File: config.mk
export PLATFORM = ihp-sg13g2
export DESIGN_NAME = register_file
export DESIGN_NICKNAME = d
export VERILOG_FILES = /design/src/rtl/register_file.sv
export SDC_FILE = /design/constraint.sdc
export NUM_CORES = 2
export LEC_CHECK = 0
export BUFFER_PORTS_ARGS = -buffer_cell sg13g2_buf_2
export CAP_MARGIN = 20
export CELL_PAD_IN_SITES_DETAIL_PLACEMENT = 1
export CELL_PAD_IN_SITES_GLOBAL_PLACEMENT = 2
export CORE_ASPECT_RATIO = 1.75
export CORE_MARGIN = 25
export CORE_UTILIZATION = 44
export CTS_CLUSTER_DIAMETER = 120
export CTS_CLUSTER_SIZE = 8
export DETAILED_ROUTE_END_ITERATION = 8
export GPL_ROUTABILITY_DRIVEN = 0
export PLACE_DENSITY = 0.82
export SLEW_MARGIN = 20
export SYNTH_ARGS = -nofsm -noshare
export SYNTH_HDL_FRONTEND = slang
export SYNTH_SLANG_ARGS = --single-unit
export TNS_END_PERCENT = 50
File: constraint.sdc
create_clock -name clk -period 9.46 [get_ports clk]
set_input_delay 0.473 -clock clk [delete_from_list [all_inputs] [get_ports clk]]
set_output_delay 0.473 -clock clk [all_outputs]
set_load 0.01 [all_outputs]
File: src/rtl/register_file.sv
// register_file: 32 x 32 general-purpose register file for the MIPS datapath.
// Two combinational read ports (A/B) and one synchronous write port.
// Register 0 is hardwired to zero; reset clears every register at once.
// Optional build macro: REGFILE_BYPASS_EN enables same-cycle write-to-read
// forwarding from dataIn onto A/B. Without it a same-cycle read of the
// write target returns the old value until the committing clock edge.
module register_file #(
  parameter int DATA_W = 32,
  parameter int ADDR_W = 5
) (
  input  logic              clk,
  input  logic              rst,
  input  logic [DATA_W-1:0] dataIn,
  input  logic              we,
  input  logic [ADDR_W-1:0] rs,
  input  logic [ADDR_W-1:0] rt,
  input  logic [ADDR_W-1:0] rd,
  output logic [DATA_W-1:0] A,
  output logic [DATA_W-1:0] B
);

  localparam int NUM_REGS = 2 ** ADDR_W;

  logic [DATA_W-1:0] regs [NUM_REGS];
  logic              writeValid;
  logic [DATA_W-1:0] storedA;
  logic [DATA_W-1:0] storedB;

  assign writeValid = we && (rd != '0);

  // Register storage: asynchronous clear, then write-back of dataIn into rd.
  always_ff @(posedge clk or posedge rst) begin
    if (rst) begin
      for (int i = 0; i < NUM_REGS; i++) begin
        regs[i] <= '0;
      end
    end else if (writeValid) begin
      regs[rd] <= dataIn;
    end
  end

  // Raw array reads; register 0 is forced to zero here, not just by storage.
  always_comb begin
    storedA = '0;
    storedB = '0;
    if (rs != '0) storedA = regs[rs];
    if (rt != '0) storedB = regs[rt];
  end

`ifdef REGFILE_BYPASS_EN
  // Output muxes with forwarding: reset first, then a pending write wins.
  always_comb begin
    A = storedA;
    B = storedB;
    if (rst) begin
      A = '0;
      B = '0;
    end else begin
      if (writeValid && (rs == rd)) A = dataIn;
      if (writeValid && (rt == rd)) B = dataIn;
    end
  end
`else
  // Output muxes without forwarding: reset forces zero, otherwise storage.
  always_comb begin
    A = storedA;
    B = storedB;
    if (rst) begin
      A = '0;
      B = '0;
    end
  end
`endif

endmodule

==> summary by stage <==
Die
The core area is between 200,000 and 250,000 sq um. The tapcell count is 0. The floorplan has roughly 170 rows. The die outline area is about 280,000 sq um.

roughly 110 I/O pins were placed. The starting density of the core is 44.2%. The floorplan step set the die height to approximately 680 um. The die extent in x is approximately 410 um.

Pwr
Net switching is 19.1% of the power. The total power divided by cell area is around 120 nW/um^2. The portion of total power attributed to combinational logic is between 10 and 15%. The static leakage is 7920 nW. The clock network power share is between 30% and 40%. The power spent charging and discharging nets is about 2.5 mW. The internal power is about 10 mW. VDD sags by at most ~3.5 mV.

The sequential fraction of design power is a little under three fifths.

Min path
The source of the worst hold timing path is dataIn[7]. The cell count of the worst hold path is 2. The worst hold path belongs to the class in2reg.

The path with the worst hold slack has its endpoint at regs[967].

Logic synthesis
The parity-gate share of the synthesized area counting xor and xnor cells is 0%. The synthesized netlist net count is 3,694. The gate count of the mapped netlist is roughly 3,600.

The sequential share of the synthesized area is approximately half. The most common cell in the synthesized netlist is mux2_1. For this run, the number of Yosys warnings is 1.

The largest family of logic cells by synthesized area is multiplexers. The flip-flop and latch count after synthesis is between 900 and 1,000. The most common flop cell mapped by yosys is dfrbpq_1. The share of synthesized area spent on multiplexers is about two fifths. Summed over all instances, the cell type with the most area after synthesis is dfrbpq_1. By area the synthesized netlist is led by dfrbpq_1 (49%), mux2_1 (21%), mux4_1 (18%). Summing the areas of all compound-gate instances in the mapped netlist gives around 3.2% of the synthesized area. The combined area of all synthesized cells is ~100,000 sq um.

After synthesis, the mean cell area works out to around 27 sq um. The post-synthesis share of cell area spent on and, or, nand and nor gates is under 10%. The post-synthesis cell type count is 33.

By count the netlist is led by mux2_1 (1,135), dfrbpq_1 (992), mux4_1 (463). The share of Yosys cell area claimed by the top area cell type is between 40 and 50%.

CTS
Buffers added to address setup during post-CTS repair amount to 0. The master cell of the clock root buffer is buf_16. The H-tree depth reported by CTS is 5. The maximum clock insertion buffer count is 4.

The number of hold buffers added after CTS was 0. TritonCTS built the clock tree. The post-cts gate resize count is 0.

For the worst-skew pair, the clock arrives at the later sink with an insertion delay of around 0.42 ns. After clock tree synthesis, the clock-pin slew on the worst setup and hold paths is ~0.02 ns. Clock tree synthesis found a total of 992 sinks.

The number of buffers created by CTS is between 150 and 200.

Global routing
Global routing used 12.3% of the available tracks. The first-pass GRT wire length is 370,000 um. The pin count of the biggest net entering global routing is 17. The initial antenna violation count came to 6. The sum of overflow across all layers after global routing is 0. The number of global-route vias before repair is 36,747.

Status
The final reports fail on max-fanout violations. The run finished, with violations left.

Timing
The final count of pins violating max slew is 0. After layout, the minimum clock period comes to approximately 4.7 ns. The clock arrives with 0 ns of skew. The achievable frequency is 214 MHz. Setup repair after global routing left no endpoint under its margin. The final setup violation count is 0. The total negative setup slack is 0 ns. The hold violation count in the final report is 0. The final clock period utilization by the worst path is between 40% and 50%. The max-fanout violation count is 1. The worst slew slack as a fraction of its limit is about half. The slew at the pin closest to its max-slew limit is around 1.3 ns.

Final layout
For this run, the number of standard cells in the final layout without fillers is slightly above 4,000. In the final layout, the registers with the most flip-flops are regs: 992 flops. The register with the most flip-flops is regs. The flip-flop count of the largest register after layout is between 900 and 1,000. The area growth from synthesis to layout is 7.04%. Cells with a size suffix above 1 make up between 7 and 8% of the layout.

The net count reported at finish is around 4,200.

Worst setup path
The data required time of the critical path is 8.99 ns. The worst setup path is launched from an input pin. The launch instance of the worst register-to-register path is regs[188]. The setup check on the worst reg-to-reg path leaves a slack of roughly 9 ns. The critical path is of the in2out type. The endpoint class of the critical path is a primary output. The peak fanout along the critical path is 8.

The endpoint of the most critical register-to-register path is regs[188]. The path depth of the worst reg2reg path is 1. The critical path data arrival time is between 4 and 5 ns.

Drt
After the first detailed-routing iteration, the DRC count stood at between 3,000 and 4,000. The first-pass iteration count of the detailed router is 5. The sum of routed wire length over all layers is between 200,000 and 300,000 um.

In the final routing, the length of wire on Metal2 measures 145,000 um. Detailed routing placed a total of roughly 110,000 um of wire on Metal3. The number of remaining DRC errors is 0. The detailed router placed between 30,000 and 40,000 vias in this run. The routed wire length on Metal4 is approximately 15,000 um. The via density per instance is 8.78.

The remaining number of nets flagged by the antenna check after routing is 0. The routed length per instance is approximately 65 um.

Placed design
Buffers placed on the I/O ports in this run total about 110. After legalization and detailed placement, the total HPWL measured around 200,000 um. The count of placed standard cells including taps is between 3,000 and 4,000.

Run
The count of maximum capacitance violations is 0.
-- kinds of logic (layout without fill, tap and decap cells) --
| group | Yosys count | after routing |
|---|---|---|
| and+or+nand+nor | 289 | 289 |
| muxes | 1598 | 1598 |
| AOI/OAI and AO/OA | 281 | 281 |
| buffers and inverters | 484 | 989 |
| DFF | 992 | 992 |
| other | 0 | 1 |
-- cell usage in the layout (no fill, tap or decap), drive strengths merged, types with 29 or more instances in the layout --
master	count
dfrbpq	992
nor2	51
and2	30
mux2	1135
nor2b	44
buf	976
a21oi	43
nor3	29
a22oi	114
o21ai	50
nand2	84
a221oi	70
mux4	463
-- critical path, stage by stage --
cell and delay, ns:
buf_2 0.10, buf_1 0.31, buf_1 0.34, buf_1 0.40, buf_1 0.35, buf_1 0.35, buf_1 0.36, buf_1 0.33
mux4_1 0.24, mux2_1 0.12, a21oi_1 0.08, o21ai_1 0.50, buf_2 0.23
-- worst max-delay path by stage --
stage / from / end / cells past startpoint
5_1_grt: rt[1] / B[7] / 13
6_report: rt[1] / B[7] / 13
3_5_place_dp: rt[1] / B[7] / 13
4_1_cts: rt[1] / B[7] / 13
2_1_floorplan: rst / B[30] / 7
3_3_place_gp: rt[1] / B[7] / 13
-- power groups by stage --
stage | registers [mW] | clock network [mW] | logic [mW]
after floorplan | 7.22 | 0 | 1.26
after global placement | 7.19 | 0 | 1.54
after detailed placement | 7.22 | 0 | 1.57
after CTS | 7.18 | 4.08 | 1.58
after global routing | 7.25 | 4.23 | 1.69
final | 7.20 | 4.11 | 1.59
-- final cells by class --
| class | count | area, sq um |
|---|---|---|
| fill | 13041 | 119000 |
| sequential | 992 | 48600 |
| multi-input combinational | 2168 | 43900 |
| clock buffer | 177 | 8030 |
| timing repair buffer | 799 | 6000 |
| inverter | 13 | 76.2 |
| antenna | 1 | 5.44 |
-- metal layers --
layer / part of all wire [%] / vias to the layer above / global-route usage, %
Metal3: 41 / 1396 / 18.1
Metal1: - / 16260 / -
Metal4: 5.4 / 29 / 0.688
Metal2: 54 / 18747 / 31.9
Metal5: 0.067 / - / 0
-- through the flow --
| stage | utilization [%] | cell area, sq um | setup WS (ns) | power [mW] | hold slack (ns) |
|---|---|---|---|---|---|
| finish | 47.3 | 107000 | 4.79 | 12.9 | 0.263 |
| floorplan | - | 99600 | 0.00694 | 8.48 | 0.307 |
| global placement | 43.7 | 98600 | 4.88 | 8.73 | 0.318 |
| detailed placement | 43.7 | 98600 | 4.85 | 8.78 | 0.322 |
| CTS | 47.3 | 107000 | 4.85 | 12.8 | 0.149 |
| global route | 47.3 | 107000 | 4.65 | 13.2 | 0.141 |
Power figures use the tool's default switching activity.
